===== config.mk =====
export PLATFORM = ihp-sg13g2
export DESIGN_NAME = io_input_responder
export DESIGN_NICKNAME = d
export VERILOG_FILES = /design/src/rtl/io_input_responder.sv
export SDC_FILE = /design/constraint.sdc
export NUM_CORES = 1
export LEC_CHECK = 0
export BUFFER_PORTS_ARGS = -buffer_cell sg13g2_buf_1
export CAP_MARGIN = 5
export CORE_AREA = 17 17 332 335
export DETAILED_ROUTE_END_ITERATION = 10
export DIE_AREA = 0 0 349 352
export PLACE_DENSITY = 0.42
export SKIP_LAST_GASP = 1
export SLEW_MARGIN = 40
export SYNTH_ARGS = -nofsm -noshare
export SYNTH_HDL_FRONTEND = slang
export SYNTH_SLANG_ARGS = --single-unit

===== constraint.sdc =====
create_clock -name CLK -period 4.1 [get_ports CLK]
set_clock_uncertainty 0.1 [all_clocks]
set_input_delay 0.41 -clock CLK [delete_from_list [all_inputs] [get_ports CLK]]
set_output_delay 0.41 -clock CLK [all_outputs]
set_load 0.01 [all_outputs]

===== src/rtl/io_input_responder.sv =====
// io_input_responder
//
// Memory-mapped input peripheral on the core's data-memory load/store port.
// Synchronizes and debounces the board KEY and SW inputs, keeps sticky
// press/overrun/change flags (write 1 to clear) and raises a level IRQ.
//
// Register map (full address match, byte addresses):
//   0xFFF0 KDATA  RO  debounced keys, 1 = pressed
//   0xFFF2 SDATA  RO  debounced switches
//   0xFFF4 KSTAT  W1C [KBITS-1:0] press sticky, [2*KBITS-1:KBITS] overrun sticky
//   0xFFF6 SSTAT  W1C [0] switch-change sticky
//   0xFFF8 IE     RW  [0] key interrupt enable, [1] switch interrupt enable
//
// Ports:
//   CLK      clock, all state changes on posedge
//   RESET_N  asynchronous active-low reset
//   ADDR     byte address from the core
//   WR       store strobe, qualified by ADDR
//   DIN      store data
//   DOUT     read data, combinational from ADDR and registers (0 on a miss)
//   SEL      high when ADDR hits one of the five registers
//   KEY      raw board keys, asynchronous, 0 = pressed
//   SW       raw board switches, asynchronous
//   IRQ      level interrupt request, combinational from registers
module io_input_responder #(
   parameter int DBITS           = 16,
   parameter int KBITS           = 4,
   parameter int SBITS           = 10,
   parameter int DEBOUNCE_CYCLES = 50000,
   parameter int CNTBITS         = 16
) (
   input  logic             CLK,
   input  logic             RESET_N,
   input  logic [DBITS-1:0] ADDR,
   input  logic             WR,
   input  logic [DBITS-1:0] DIN,
   output logic [DBITS-1:0] DOUT,
   output logic             SEL,
   input  logic [KBITS-1:0] KEY,
   input  logic [SBITS-1:0] SW,
   output logic             IRQ
);

   localparam int NBITS = KBITS + SBITS;
   localparam logic [CNTBITS-1:0] CNT_MAX = CNTBITS'(DEBOUNCE_CYCLES - 1);

   localparam logic [DBITS-1:0] A_KDATA = DBITS'(16'hFFF0);
   localparam logic [DBITS-1:0] A_SDATA = DBITS'(16'hFFF2);
   localparam logic [DBITS-1:0] A_KSTAT = DBITS'(16'hFFF4);
   localparam logic [DBITS-1:0] A_SSTAT = DBITS'(16'hFFF6);
   localparam logic [DBITS-1:0] A_IE    = DBITS'(16'hFFF8);

   // Keys and switches share one debounce path; keys occupy the low bits and
   // are inverted up front so that internally 1 always means pressed.
   logic [NBITS-1:0]   raw;
   logic [NBITS-1:0]   sync_p0;
   logic [NBITS-1:0]   sync_p1;
   logic [NBITS-1:0]   stable;
   logic [NBITS-1:0]   upd;
   logic [CNTBITS-1:0] cnt [NBITS];

   logic [KBITS-1:0]   kpend;
   logic [KBITS-1:0]   kovr;
   logic               schg;
   logic [1:0]         ie;

   logic [KBITS-1:0]   kpress;
   logic               sw_evt;
   logic               wr_kstat;
   logic               wr_sstat;
   logic               wr_ie;
   logic [KBITS-1:0]   kpend_clr;
   logic [KBITS-1:0]   kovr_clr;
   logic               schg_clr;

   assign raw = {SW, ~KEY};

   // upd marks a bit whose synchronized value has differed from the stable
   // value for DEBOUNCE_CYCLES consecutive cycles; it is accepted this edge.
   always_comb begin
      upd = '0;
      for (int i = 0; i < NBITS; i++) begin
         upd[i] = (sync_p1[i] != stable[i]) && (cnt[i] == CNT_MAX);
      end
   end

   // Stage p0/p1: two-flop synchronizer, then debounce counter and stable value
   always_ff @(posedge CLK or negedge RESET_N) begin
      if (!RESET_N) begin
         sync_p0 <= '0;
         sync_p1 <= '0;
         stable  <= '0;
         for (int i = 0; i < NBITS; i++) begin
            cnt[i] <= '0;
         end
      end else begin
         sync_p0 <= raw;
         sync_p1 <= sync_p0;
         for (int i = 0; i < NBITS; i++) begin
            if ((sync_p1[i] == stable[i]) || upd[i]) begin
               cnt[i] <= '0;
            end else begin
               cnt[i] <= cnt[i] + CNTBITS'(1);
            end
         end
         stable <= (stable & ~upd) | (sync_p1 & upd);
      end
   end

   // Events are detected on the same edge the stable value changes, so the
   // sticky bits and IRQ appear together with the new KDATA/SDATA.
   assign kpress = upd[KBITS-1:0] & sync_p1[KBITS-1:0];
   assign sw_evt = |upd[NBITS-1:KBITS];

   assign wr_kstat = WR && (ADDR == A_KSTAT);
   assign wr_sstat = WR && (ADDR == A_SSTAT);
   assign wr_ie    = WR && (ADDR == A_IE);

   assign kpend_clr = wr_kstat ? DIN[KBITS-1:0]       : '0;
   assign kovr_clr  = wr_kstat ? DIN[2*KBITS-1:KBITS] : '0;
   assign schg_clr  = wr_sstat & DIN[0];

   // Stage p2: sticky status and enable registers; a simultaneous event wins
   // over a clearing write. Overrun looks at the press flag before this edge.
   always_ff @(posedge CLK or negedge RESET_N) begin
      if (!RESET_N) begin
         kpend <= '0;
         kovr  <= '0;
         schg  <= 1'b0;
         ie    <= '0;
      end else begin
         kpend <= kpress | (kpend & ~kpend_clr);
         kovr  <= (kpress & kpend) | (kovr & ~kovr_clr);
         schg  <= sw_evt | (schg & ~schg_clr);
         if (wr_ie) begin
            ie <= DIN[1:0];
         end
      end
   end

   always_comb begin
      DOUT = '0;
      SEL  = 1'b0;
      case (ADDR)
         A_KDATA: begin SEL = 1'b1; DOUT = DBITS'(stable[KBITS-1:0]);     end
         A_SDATA: begin SEL = 1'b1; DOUT = DBITS'(stable[NBITS-1:KBITS]); end
         A_KSTAT: begin SEL = 1'b1; DOUT = DBITS'({kovr, kpend});         end
         A_SSTAT: begin SEL = 1'b1; DOUT = DBITS'(schg);                  end
         A_IE:    begin SEL = 1'b1; DOUT = DBITS'(ie);                    end
         default: begin SEL = 1'b0; DOUT = '0;                            end
      endcase
   end

   assign IRQ = (ie[0] & (|kpend)) | (ie[1] & schg);

   // Store-data bits above the widest writable register have no destination.
   logic unused_din;
   assign unused_din = ^DIN[DBITS-1:2*KBITS];

endmodule


; ---- After elaboration in Yosys (flattened, before gate mapping)
; Index checks and enable logic that the tools add are counted.
[op_classes]
add_sub_neg = 14
n_eq_ne = 47
n_mux = 18
n_bitwise = 20
reduce_logical = 34
[ops]
columns = cell, n
row1 = $eq 16x16->1 const B, 19
row2 = $add 16x1->16 const B, 14
row3 = $mux 16, 14
row4 = $pmux 10 s5, 1
row5 = $and 14x14->14, 2
row6 = $logic_and 1x1->1, 17
row7 = $and 4x4->4, 4
row8 = $eq 1x1->1, 14
row9 = $logic_or 1x1->1, 14
row10 = $ne 1x1->1, 14
row11 = $not 14->14, 1
row12 = $or 14x14->14, 1
row13 = $not 4->4, 3
row14 = $reduce_or 10->1, 1
row15 = $mux 4, 2
row16 = $or 4x4->4, 2
row17 = $reduce_or 5->1, 1
row18 = $and 1x1->1, 4
row19 = $reduce_or 4->1, 1
row20 = $or 1x1->1, 2
row21 = $mux 1, 1
row22 = $not 1->1, 1
[word_totals]
register_bits = 277
out_inout_bits = 18

; ---- Logic depth before layout (Yosys ltp)
; Gate-level depths: netlist (run 1).
[depth]
depth_word = 6
depth_mapped = 9
mapped_depth_nobuf = 5

; ---- Worst setup path before layout (run 1)
; No wires, ideal clock.
[synth_path]
path_kind = in2out
start = input port ADDR[15]
end = output port DOUT[1]
arrival_ns = 1.155
t_required_ns = 3.590
setup_slack_ns = 2.435
cell_stages = 7
path_buffers = 2
cell_sequence = and4_1 > and2_1 > buf_1 > and4_1 > buf_2 > a22oi_1 > o21ai_1
[synth_between]
elab_chain_len = 2
word_cells_on_any_way = 6
cone_classes = 5 x eq/ne / 1 x mux
[synth_rtl]
columns = element, line_no
row1 = from (decl), 34  ; input logic [DBITS-1:0] ADDR,
row2 = $eq 16x16->1, 144  ; case (ADDR)
row3 = $pmux 10 s5 *, 144
row4 = to (decl), 37  ; output logic [DBITS-1:0] DOUT,
; Mark *: on every way between the ends. The rest lies on a longest branch, timed or not.

; ---- Worst setup path after layout (run 1)
[layout_path]
start = input port ADDR[4]
end = output port DOUT[3]
; Same word-level chain as after synthesis.

==> results of run 1 <==
-- layer usage --
metal	vias up	GRT usage [%]	wire length, um
Metal3	42	8.205	20700
Metal2	3987	8.598	17870
Metal5	-	0	0
Metal4	0	0	186
Metal1	4774	-	-
-- report_power, final --
part	total [mW]	switching, mW	internal [mW]
clock network	2.61	0.855	1.75
registers	3.72	0.0277	3.69
logic	0.119	0.0814	0.0380
-- logic make-up after synthesis --
logic type | Yosys count
compound gates | 39
xor+xnor | 222
buf+inv | 137
flops | 277
mux | 12
other cells | 1
simple gates | 639
-- final timing paths --
check	end	slack [ns]	start
hold / removal	sync_p1[12]	0.09	sync_p0[12]
hold reg to reg	sync_p1[12]	0.09	sync_p0[12]
setup reg to reg	cnt[111]	2.50	stable[7]
min in group asynchronous	cnt[128]	0.39	RESET_N
max in group asynchronous	cnt[172]	2.35	RESET_N
setup / recovery	DOUT[3]	1.77	ADDR[4]
-- worst max-delay path, cell delays in order --
cell and delay (ns):
buf_1 0.05, nand3_1 0.10, nor4_2 0.38, and3_1 0.28
buf_1 0.28, a22oi_1 0.14, o21ai_1 0.07, buf_1 0.12
-- registers in the layout, summed over array words and instances, names as in the netlist --
signal and flops:
kpend 4, stable 14, sync_p1 14, cnt 224, kovr 4, sync_p0 14
ie 2, schg 1
-- layout by cell type, fill, tap and decap left out --
master / instances
dfrbpq_1: 277
buf_8: 1
o21ai_1: 24
nand3_1: 57
nand3b_1: 5
or4_1: 9
nand4_1: 62
nor2b_1: 6
xnor2_1: 112
or3_1: 2
mux2_1: 12
or2_1: 8
and2_1: 31
a21oi_2: 2
tielo: 6
nand2b_1: 15
nor3_1: 27
inv_1: 49
nor2_1: 244
nor4_2: 7
buf_16: 49
and4_1: 35
buf_1: 117
a22oi_1: 11
nand2_1: 88
a21oi_1: 2
xor2_1: 110
nor4_1: 33
and3_1: 10
-- final cells by class --
class / count / area, um^2
clock buffer: 50 / 2246
fill: 6576 / 72080
inverter: 49 / 266.7
multi-input combinational: 912 / 9582
sequential: 277 / 13570
tie: 6 / 43.55
timing repair buffer: 117 / 849.1
-- metrics by stage --
| stage | power, mW | setup slack (ns) | area [um^2] | utilization [%] | hold WS, ns |
|---|---|---|---|---|---|
| 6_report | 6.452 | 1.769 | 26560 | 26.92 | 0.09076 |
| 5_1_grt | 6.627 | 1.444 | 26560 | 26.92 | 0.05986 |
| 4_1_cts | 6.504 | 1.593 | 26560 | 26.92 | 0.07257 |
| 3_5_place_dp | 3.870 | 1.591 | 24310 | 24.65 | 0.08422 |
| 3_3_place_gp | 3.869 | 1.604 | 24310 | 24.65 | 0.08673 |
| 2_1_floorplan | 3.810 | 2.435 | 24580 | - | 0.08358 |
-- synthesized netlist by cell type (11+ instances only) --
| cell | count | share of area, % |
|---|---|---|
| o21ai_1 | 24 | 0.89 |
| nand4_1 | 62 | 2.8 |
| mux2_1 | 12 | 0.89 |
| inv_1 | 49 | 1.1 |
| nor2_1 | 244 | 7.2 |
| nand3_1 | 57 | 2.1 |
| xor2_1 | 110 | 6.5 |
| buf_1 | 22 | 0.65 |
| nor4_1 | 33 | 1.5 |
| and2_1 | 31 | 1.1 |
| a22oi_1 | 11 | 0.49 |
| xnor2_1 | 112 | 6.6 |
| nor3_1 | 27 | 1.0 |
| and4_1 | 35 | 2.1 |
| dfrbpq_1 | 277 | 55 |
| nand2_1 | 88 | 2.6 |
| buf_8 | 21 | 2.0 |
| buf_2 | 35 | 1.3 |
| nand2b_1 | 15 | 0.55 |
==> metrics.yaml, run 1 <==
synthesis:
  ys.warnings.count: 1
  synth_seq_cells: 277
  synthSimpleGateAreaFrac_pct: 23.46
  mappedNetlistArea_um2: 24540
  synth_cells: 1327
  synth_compound_area_share_pct: 1.566
  syn_area_per_cell_um2: 18.50
  ys_seq_area_share_pct: 55.29
  synth_comb_area_leader: "simple AND/OR/NAND/NOR gates"
  synth-main-ff-cell: "dfrbpq_1"
  yosys.cell_types.count: 30
  post_synth_mux_area_share_pct: 0.8871
  synthXorXnorAreaFrac_pct: 13.13
floorplanning:
  core_area_um2: 98640
  die_x_um: 349
  num_io_pins: 67
  die_height_um: 352
  die_area_um2: 122800
  rows: 83
  well_tap_count: 0
  start_util_pct: 24.88
sta:
  fanout_violations: 0
  fmax_mhz: 429.0
  fin_crit_sh_pct: 56.85
  slew_headroom_pct: 81.73
  grt_setup_unrepaired: "no"
  hold_viol: 0
  setup_tns_ns: 0
  worst_pin_slew_ns: 0.4581
  setup_viol: 0
  min_period_ns: 2.331
  drv_slew: 0
critical_path:
  reg2reg_depth: 6
  crit_fanout: 7
  critPathKind: "input pin to output pin"
  startpoint_type: "input pin"
  crit_path_end_kind: "output pin"
  required_ns: 3.59
  arrival_ns: 1.82
cts:
  clkSlewWorstSetupHoldPaths_ns: 0.02
  cts_resized: 0
  clk_latency_ns: 0.27
  cts_sinks: 277
  cts_setup_buffers: 0
  tritoncts: "built"
  cts.path.max_buffers: 3
  cts_root_buf: "buf_16"
  htreeDepth: 3
  holdBufCountCts: 0
  cts_buffers: 44
pwr:
  p_leak_nw: 4631
  peakVddDrop_v: 0.004576
  power_density_nw_per_um2: 242.9
detailed_routing:
  ant_nets: 0
  avgViaCountPerCell: 6.239
  drt-total-wl_um: 38760
  drc_errors: 0
  drtIter0Drc: 290
  vias: 8803
  avgRoutedWirePerCell_um: 27.47
  dr.pass1.iters: 4
place:
  io_buffers: 52
  dp_cells: 1361
  gp_congestion: 0.4904
  hpwl_um: 28280
global_route:
  antenna_found_initial: 0
  grt_pass1_wl_um: 62060
  grt_max_degree: 9
  grtUsageTotal_pct: 4.204
  overflow: 0
  grt_pass1_vias: 9563
status:
  outcome: "finished clean"
hold_path:
  hold_path.class: "flip-flop to flip-flop"
  min_path_cells: 0
cells_and_area:
  n_antenna_cell: 0
  final_nets: 1456
  drive_gt1_share_pct: 4.181
  layoutNonFillerInstCount: 1411
  area_growth_pct: 8.206
job:
  drv_cap: 0
Note: power is estimated with default switching activity, not from simulation.
==> run 2, diff against run 1 <==
PLACE_DENSITY = 0.43   (was 0.42)
clock period = 2 ns   (was 4.1 ns; I/O delays follow)
==> run 2 against run 1 <==
  * Register-to-register slack worse by 2.1 ns
  * Global-route usage hardly changed
  * Sequential share of layout area is 0.81 points lower
  * Cell count is 2.1% higher
  * Utilization is 0.43 points higher
  * Cell area is 1.6% higher
  * Wire length is 0.16% higher
  * Critical path depth is 2 higher
  * Sequential power is 100% higher
  * Non-clock buffer count is 29 higher
  * Total power is 100% higher
  * First-iteration DRC count is 9.3% lower
  * Largest power group unchanged
==> metrics.yaml, run 2 (same netlist as run 1, synthesis figures left out) <==
cts:
  cts_root_buf: "buf_16"
  cts_sinks: 277  # unchanged
  cts_resized: 0  # unchanged
  cts_buffers: 44  # unchanged
  cts_setup_buffers: 0  # unchanged
  htreeDepth: 3  # unchanged
  clkSlewWorstSetupHoldPaths_ns: 0.02  # about the same
  clk_latency_ns: 0.27  # about the same
  tritoncts: "built"
  cts.path.max_buffers: 3  # unchanged
critical_path:
  crit_path_cell_trace: "buf_1, nand3_1, nor4_2, buf_1, and4_1, buf_4, buf_1, a22oi_1, inv_1, buf_1"
  startpoint_type: "input pin"
  required_ns: 1.70  # -1.89 ns
  worst-path-buf-inv: 6  # +3
  critPathKind: "input pin to output pin"
  crit_fanout: 7  # unchanged
  crit_top_cell: "buf_1"
  max_stage_delay_ns: 0.24  # -0.14 ns
  critPathTopFamily: "buffers and inverters"
  crit_path_end_kind: "output pin"
  critPathSlowestCell: "buf_1"
  arrival_ns: 1.39  # -0.43 ns
detailed_routing:
  drt-total-wl_um: 38830  # +0.16%
  wl_metal2_um: 17970  # +0.54%
  drc_errors: 0  # unchanged
  avgViaCountPerCell: 6.194  # -0.71%
  dr.pass1.iters: 4  # unchanged
  dr_wl_metal3_um: 20710  # about the same
  ant_nets: 0  # unchanged
  avgRoutedWirePerCell_um: 26.96  # -1.9%
  vias: 8920  # +1.3%
  drtIter0Drc: 263  # -9.3%
  dr_wl_metal4_um: 110  # -41%
pwr:
  peakVddDrop_v: 0.007561  # +65%
  p_leak_nw: 4613  # -0.39%
  total_power_mw: 13.20  # +100%
  power_density_nw_per_um2: 489.3  # +100%
cells_and_area:
  fill_cells: 6555  # -0.32%
  largest_reg_flops: 224  # unchanged
  layout_common_cells: "277 x dfrbpq_1, 244 x nor2_1, 117 x buf_1"
  final_core_util_pct: 27.36  # +0.43 points
  layoutNonFillerInstCount: 1440  # +2.1%
  final_nets: 1485  # +2.0%
  regMostFlops: "cnt"
  area_growth_pct: 9.943
  layout_commonest_cell: "dfrbpq_1"
  n_antenna_cell: 0  # unchanged
  drive_gt1_share_pct: 5.069  # +0.89 points
global_route:
  antenna_found_initial: 2  # +2
  grt_pass1_vias: 9760  # +2.1%
  grt_pass1_wl_um: 62600  # +0.88%
  grt_max_degree: 9  # unchanged
  grtUsageTotal_pct: 4.200  # -0.0046 points
  overflow: 0  # unchanged
sta:
  fanout_violations: 0  # unchanged
  fmax_mhz: 591.2
  worst_slack_ns: 0.3084  # -1.461 ns
  min_period_ns: 1.692
  worst_pin_slew_ns: 0.3793  # -0.07882 ns
  grt_setup_unrepaired: "no"
  setup_viol: 0  # unchanged
  hold_viol: 0  # unchanged
  slew_headroom_pct: 84.87  # +3.1 points
  drv_slew: 0  # unchanged
  setup_tns_ns: 0  # unchanged
  fin_crit_sh_pct: 84.58
place:
  io_buffers: 52  # unchanged
  place_ws_ns: 0.2706  # -1.320 ns
  dp_cells: 1375  # +1.0%
  hpwl_um: 28720  # +1.6%
  gp_congestion: 0.4930  # +0.53%
status:
  outcome: "finished clean"
job:
  drv_cap: 0  # unchanged
floorplanning:
  die_x_um: 349  # unchanged
  num_io_pins: 67  # unchanged
  die_height_um: 352  # unchanged
  core_area_um2: 98640  # unchanged
  start_util_pct: 24.88  # unchanged
  well_tap_count: 0  # unchanged
  die_area_um2: 122800  # unchanged
  rows: 83  # unchanged
hold_path:
  hold_path.class: "input pin to flip-flop"
==> run 2: cell count changes in the layout (fill, tap and decap cells not counted), sizes merged <==
| cell | before | now |
|---|---|---|
| dlygate4sd3 | 0 | 15 |
| buf | 167 | 181 |
==> run 2: final timing paths <==
check,to,cells past startpoint,slack (ns),from
max in group asynchronous,cnt[138],4,0.99,RESET_N
worst min-delay path,ie[0],2,0.07,DIN[0]
worst min register to register,sync_p1[12],0,0.09,sync_p0[12]
min in group asynchronous,sync_p0[4],1,0.20,RESET_N
worst max-delay path,DOUT[7],10,0.31,ADDR[4]
worst max register to register,cnt[108],6,0.42,stable[7]
==> run 2: worst reg2reg max path: stages (launching register included) <==
cell      delay [ns]
dfrbpq_1        0.24
xnor2_1         0.14
or4_1           0.22
nor4_1          0.22
or2_1           0.22
buf_1           0.22
nor2_1          0.08
==> run 2: what timing repair did <==
item | 4_1_cts | 5_1_grt
endpoints found under the hold margin | 15 | 0
hold buffers | 15 | 0
setup endpoints to repair | 0 | 0
==> run 2: layout make-up <==
| type | instances | area [um^2] | share of cell area, % |
|---|---|---|---|
| sequential | 277 | 13570 | 50.29 |
| tie | 6 | 43.55 | 0.1614 |
| clock buffer | 50 | 2246 | 8.324 |
| inverter | 49 | 266.7 | 0.9884 |
| timing repair buffer | 146 | 1276 | 4.727 |
| multi-input combinational | 912 | 9582 | 35.51 |
==> run 2: per-layer routing <==
metal,GRT usage [%],vias to the layer above,part of all wire [%]
Metal1,-,4836,-
Metal2,8.692,4052,46
Metal4,0,4,0.28
Metal5,0,-,0.093
Metal3,8.115,28,53
==> run 2: power breakdown <==
group          internal, mW  switching, mW
combinational         0.103          0.169
clock                  3.60           1.71
sequential             7.56         0.0570
total                  11.3           1.94
==> run 2: stage by stage <==
| stage | cell area [um^2] | hold slack [ns] |
|---|---|---|
| 2_1_floorplan | 24580 | 0.08358 |
| 3_3_place_gp | 24490 | 0.08493 |
| 3_5_place_dp | 24490 | 0.08591 |
| 4_1_cts | 26980 | 0.01742 |
| 5_1_grt | 26980 | 0.03199 |
| 6_report | 26980 | 0.06980 |
==> run 3, diff against run 2 <==
ABC_AREA = 1   (was not set)
CORE_AREA = 17 17 320 323   (was 17 17 332 335)
DIE_AREA = 0 0 337 340   (was 0 0 349 352)
clock period = 1.4 ns   (was 2 ns; I/O delays follow)
==> run 3 against run 2 <==
  * The flow now finishes with violations (setup timing)
  * Non-clock buffer count rose by 266
  * Die area fell by 6.7%
  * Sequential power rose by 42%
  * Highest routed layer is now Metal4
==> metrics.yaml, run 3 <==
detailed_routing:
  vias: 9986  # +12%
  drtIter0Drc: 352  # +34%
  avgViaCountPerCell: 5.472  # -12%
  avgRoutedWirePerCell_um: 21.92  # -19%
  ant_nets: 0  # unchanged
  dr.pass1.iters: 4  # unchanged
  drc_errors: 0  # unchanged
  drt-total-wl_um: 40010  # +3.1%
pwr:
  power_density_nw_per_um2: 648.3  # +32%
  peakVddDrop_v: 0.01276  # +69%
  p_leak_nw: 4030  # -13%
hold_path:
  hold_path.class: "input pin to flip-flop"
cells_and_area:
  fill_cells: 6048  # -7.7%
  layout_commonest_cell: "buf_1"
  layout_common_cells: "303 x buf_1, 245 x dfrbpq_1, 228 x nor2_1"
  seq_area_um2: 13630  # +0.43%
  final_nets: 1869  # +26%
  drive_gt1_share_pct: 21.81  # +17 points
  regMostFlops: "cnt"
  area_growth_pct: 28.46
  largest_reg_flops: 224  # unchanged
  multiInputGateArea_um2: 8490  # -11%
  final_core_util_pct: 31.88  # +4.5 points
  n_antenna_cell: 0  # unchanged
sta:
  drv_slew: 0  # unchanged
  slew_headroom_pct: 88.92  # +4.0 points
  fin_crit_sh_pct: 104.5
  setup_tns_ns: -0.3720  # -0.3720 ns
  worst_pin_slew_ns: 0.2777  # -0.1015 ns
  fanout_violations: 0  # unchanged
  min_period_ns: 1.463
  fmax_mhz: 683.7
  grt_setup_unrepaired: "yes"
  worst_slack_ns: -0.06259  # -0.3710 ns
  whs_ns: 0.05031  # -0.01949 ns
  hold_viol: 0  # unchanged
  setup_viol: 12  # +12
global_route:
  grtUsageTotal_pct: 4.529  # +0.33 points
  antenna_found_initial: 0  # -2
  grt_max_degree: 9  # unchanged
  overflow: 0  # unchanged
  grt_pass1_vias: 10545  # +8.0%
  grt_pass1_wl_um: 63840  # +2.0%
place:
  gp_congestion: 0.4650  # -5.7%
  io_buffers: 52  # unchanged
  hpwl_um: 29640  # +3.2%
critical_path:
  crit_path_end_kind: "flip-flop"
  crit_top_cell: "nor3_2"
  startpoint_type: "flip-flop"
  worst-r2r-setup-slack_ns: -0.06  # -0.48 ns
  crit_fanout: 4  # -3
  arrival_ns: 1.51  # +0.12 ns
  critPathKind: "flip-flop to flip-flop"
  crit_path_cell_trace: "nand2_2, nor3_2, nand4_1, buf_2, nor3_2, nand4_1, nor3_2, buf_1, o21ai_1, nor2b_1"
  required_ns: 1.45  # -0.25 ns
  critPathSlowestCell: "dfrbpq_2"
  max_stage_delay_ns: 0.18  # -0.06 ns
synthesis:
  synth_cells: 1378  # +3.8%
  synthTopCellsByCount: "277 x dfrbpq_1, 256 x nor2_1, 204 x inv_1"
  ys_seq_area_share_pct: 59.78  # +4.5 points
  synth_largest_area_cell: "dfrbpq_1"
  synth_seq_cells: 277  # unchanged
  synth_top_area_share_pct: 59.78  # +4.5 points
  syn_area_per_cell_um2: 16.47  # -11%
  mappedNetlistArea_um2: 22700  # -7.5%
  synth-main-ff-cell: "dfrbpq_1"
  synthMostInstantiatedCell: "dfrbpq_1"
  ys_top_cells_by_area: "dfrbpq_1 60%, nor2_1 8.2%, nor3_1 7.6%"
  yosys.cell_types.count: 29  # -3.3%
  ys.warnings.count: 1  # unchanged
floorplanning:
  rows: 80  # -3.6%
  die_x_um: 337  # -3.4%
  start_util_pct: 24.82  # -0.060 points
  core_area_um2: 91450  # -7.3%
  die_area_um2: 114600  # -6.7%
  num_io_pins: 67  # unchanged
  well_tap_count: 0  # unchanged
  die_height_um: 340  # -3.4%
cts:
  cts_root_buf: "buf_16"
  clkSlewWorstSetupHoldPaths_ns: 0.02  # about the same
  htreeDepth: 3  # unchanged
  tritoncts: "built"
  cts.path.max_buffers: 3  # unchanged
  cts_sinks: 277  # unchanged
  cts_buffers: 44  # unchanged
  clk_latency_ns: 0.27  # about the same
status:
  outcome: "complete, but fails checks"
  violations: "setup timing"
job:
  drv_cap: 0  # unchanged
==> run 3: final timing paths <==
path / start / to / cells past startpoint
max: cnt[177] / cnt[190] / 10
min: DIN[3] / kpend[3] / 4
max reg2reg: cnt[177] / cnt[190] / 10
min reg2reg: sync_p0[3] / sync_p1[3] / 0
max in group asynchronous: RESET_N / cnt[159] / 5
min in group asynchronous: RESET_N / cnt[124] / 1
==> run 3: report_power, final <==
| group | internal (mW) | total, mW | switching, mW |
|---|---|---|---|
| clock network | 5.09 | 7.57 | 2.47 |
| registers | 10.8 | 10.8 | 0.0423 |
| logic | 0.208 | 0.489 | 0.281 |
| total | 16.1 | 18.9 | 2.79 |
==> run 3: worst max-delay path, delay by kind of cell, from the launching register on <==
| kind | cells | cell delay [ns] |
|---|---|---|
| flops | 1 | 0.18 |
| compound gates | 1 | 0.06 |
| simple gates | 7 | 0.76 |
| buf+inv | 2 | 0.22 |
==> run 3: cell type report <==
class	instances	area share [%]
Timing Repair Buffer	412	12.44
Multi-Input combinational cell	875	29.12
Clock inverter	2	0.04356
Sequential cell	277	46.74
Inverter	204	3.889
Clock buffer	49	7.623
Tie cell	6	0.1493
==> run 3: logic make-up (layout without fill, tap and decap cells) <==
group,Yosys count,count (layout),synth area share (%)
other,1,6,0.03197
xor gates and xnor gates,15,15,0.9592
DFF,277,277,59.78
muxes,8,8,0.6395
buffers and inverters,225,667,5.572
AOI/OAI and AO/OA,59,59,2.421
and+or+nand+nor,793,793,30.59
==> run 3: timing repair <==
item,4_1_cts,5_1_grt
pin swaps,16,79
endpoints found under the setup margin,49,126
endpoints found under the hold margin,17,0
setup buffers,16,68
resized for setup,57,159
hold buffers,17,0
==> run 3: per-stage QoR <==
stage / cells / setup slack [ns] / total power, mW / area, um^2
2_1_floorplan: 1383 / -0.03469 / 11.04 / 22750
3_3_place_gp: 1682 / -0.1362 / 11.35 / 25270
3_5_place_dp: 1683 / -0.1592 / 11.36 / 25280
4_1_cts: 1767 / -0.08243 / 19.05 / 28110
5_1_grt: 1825 / -0.1745 / 19.45 / 29160
6_report: 1825 / -0.06259 / 18.90 / 29160
==> run 3: metal layers <==
layer	global-route usage (%)	wire (um)	vias up
Metal1	-	-	5574
Metal2	10.71	22170	4375
Metal3	7.662	17450	37
Metal4	0	392	0
Metal5	0	0	-
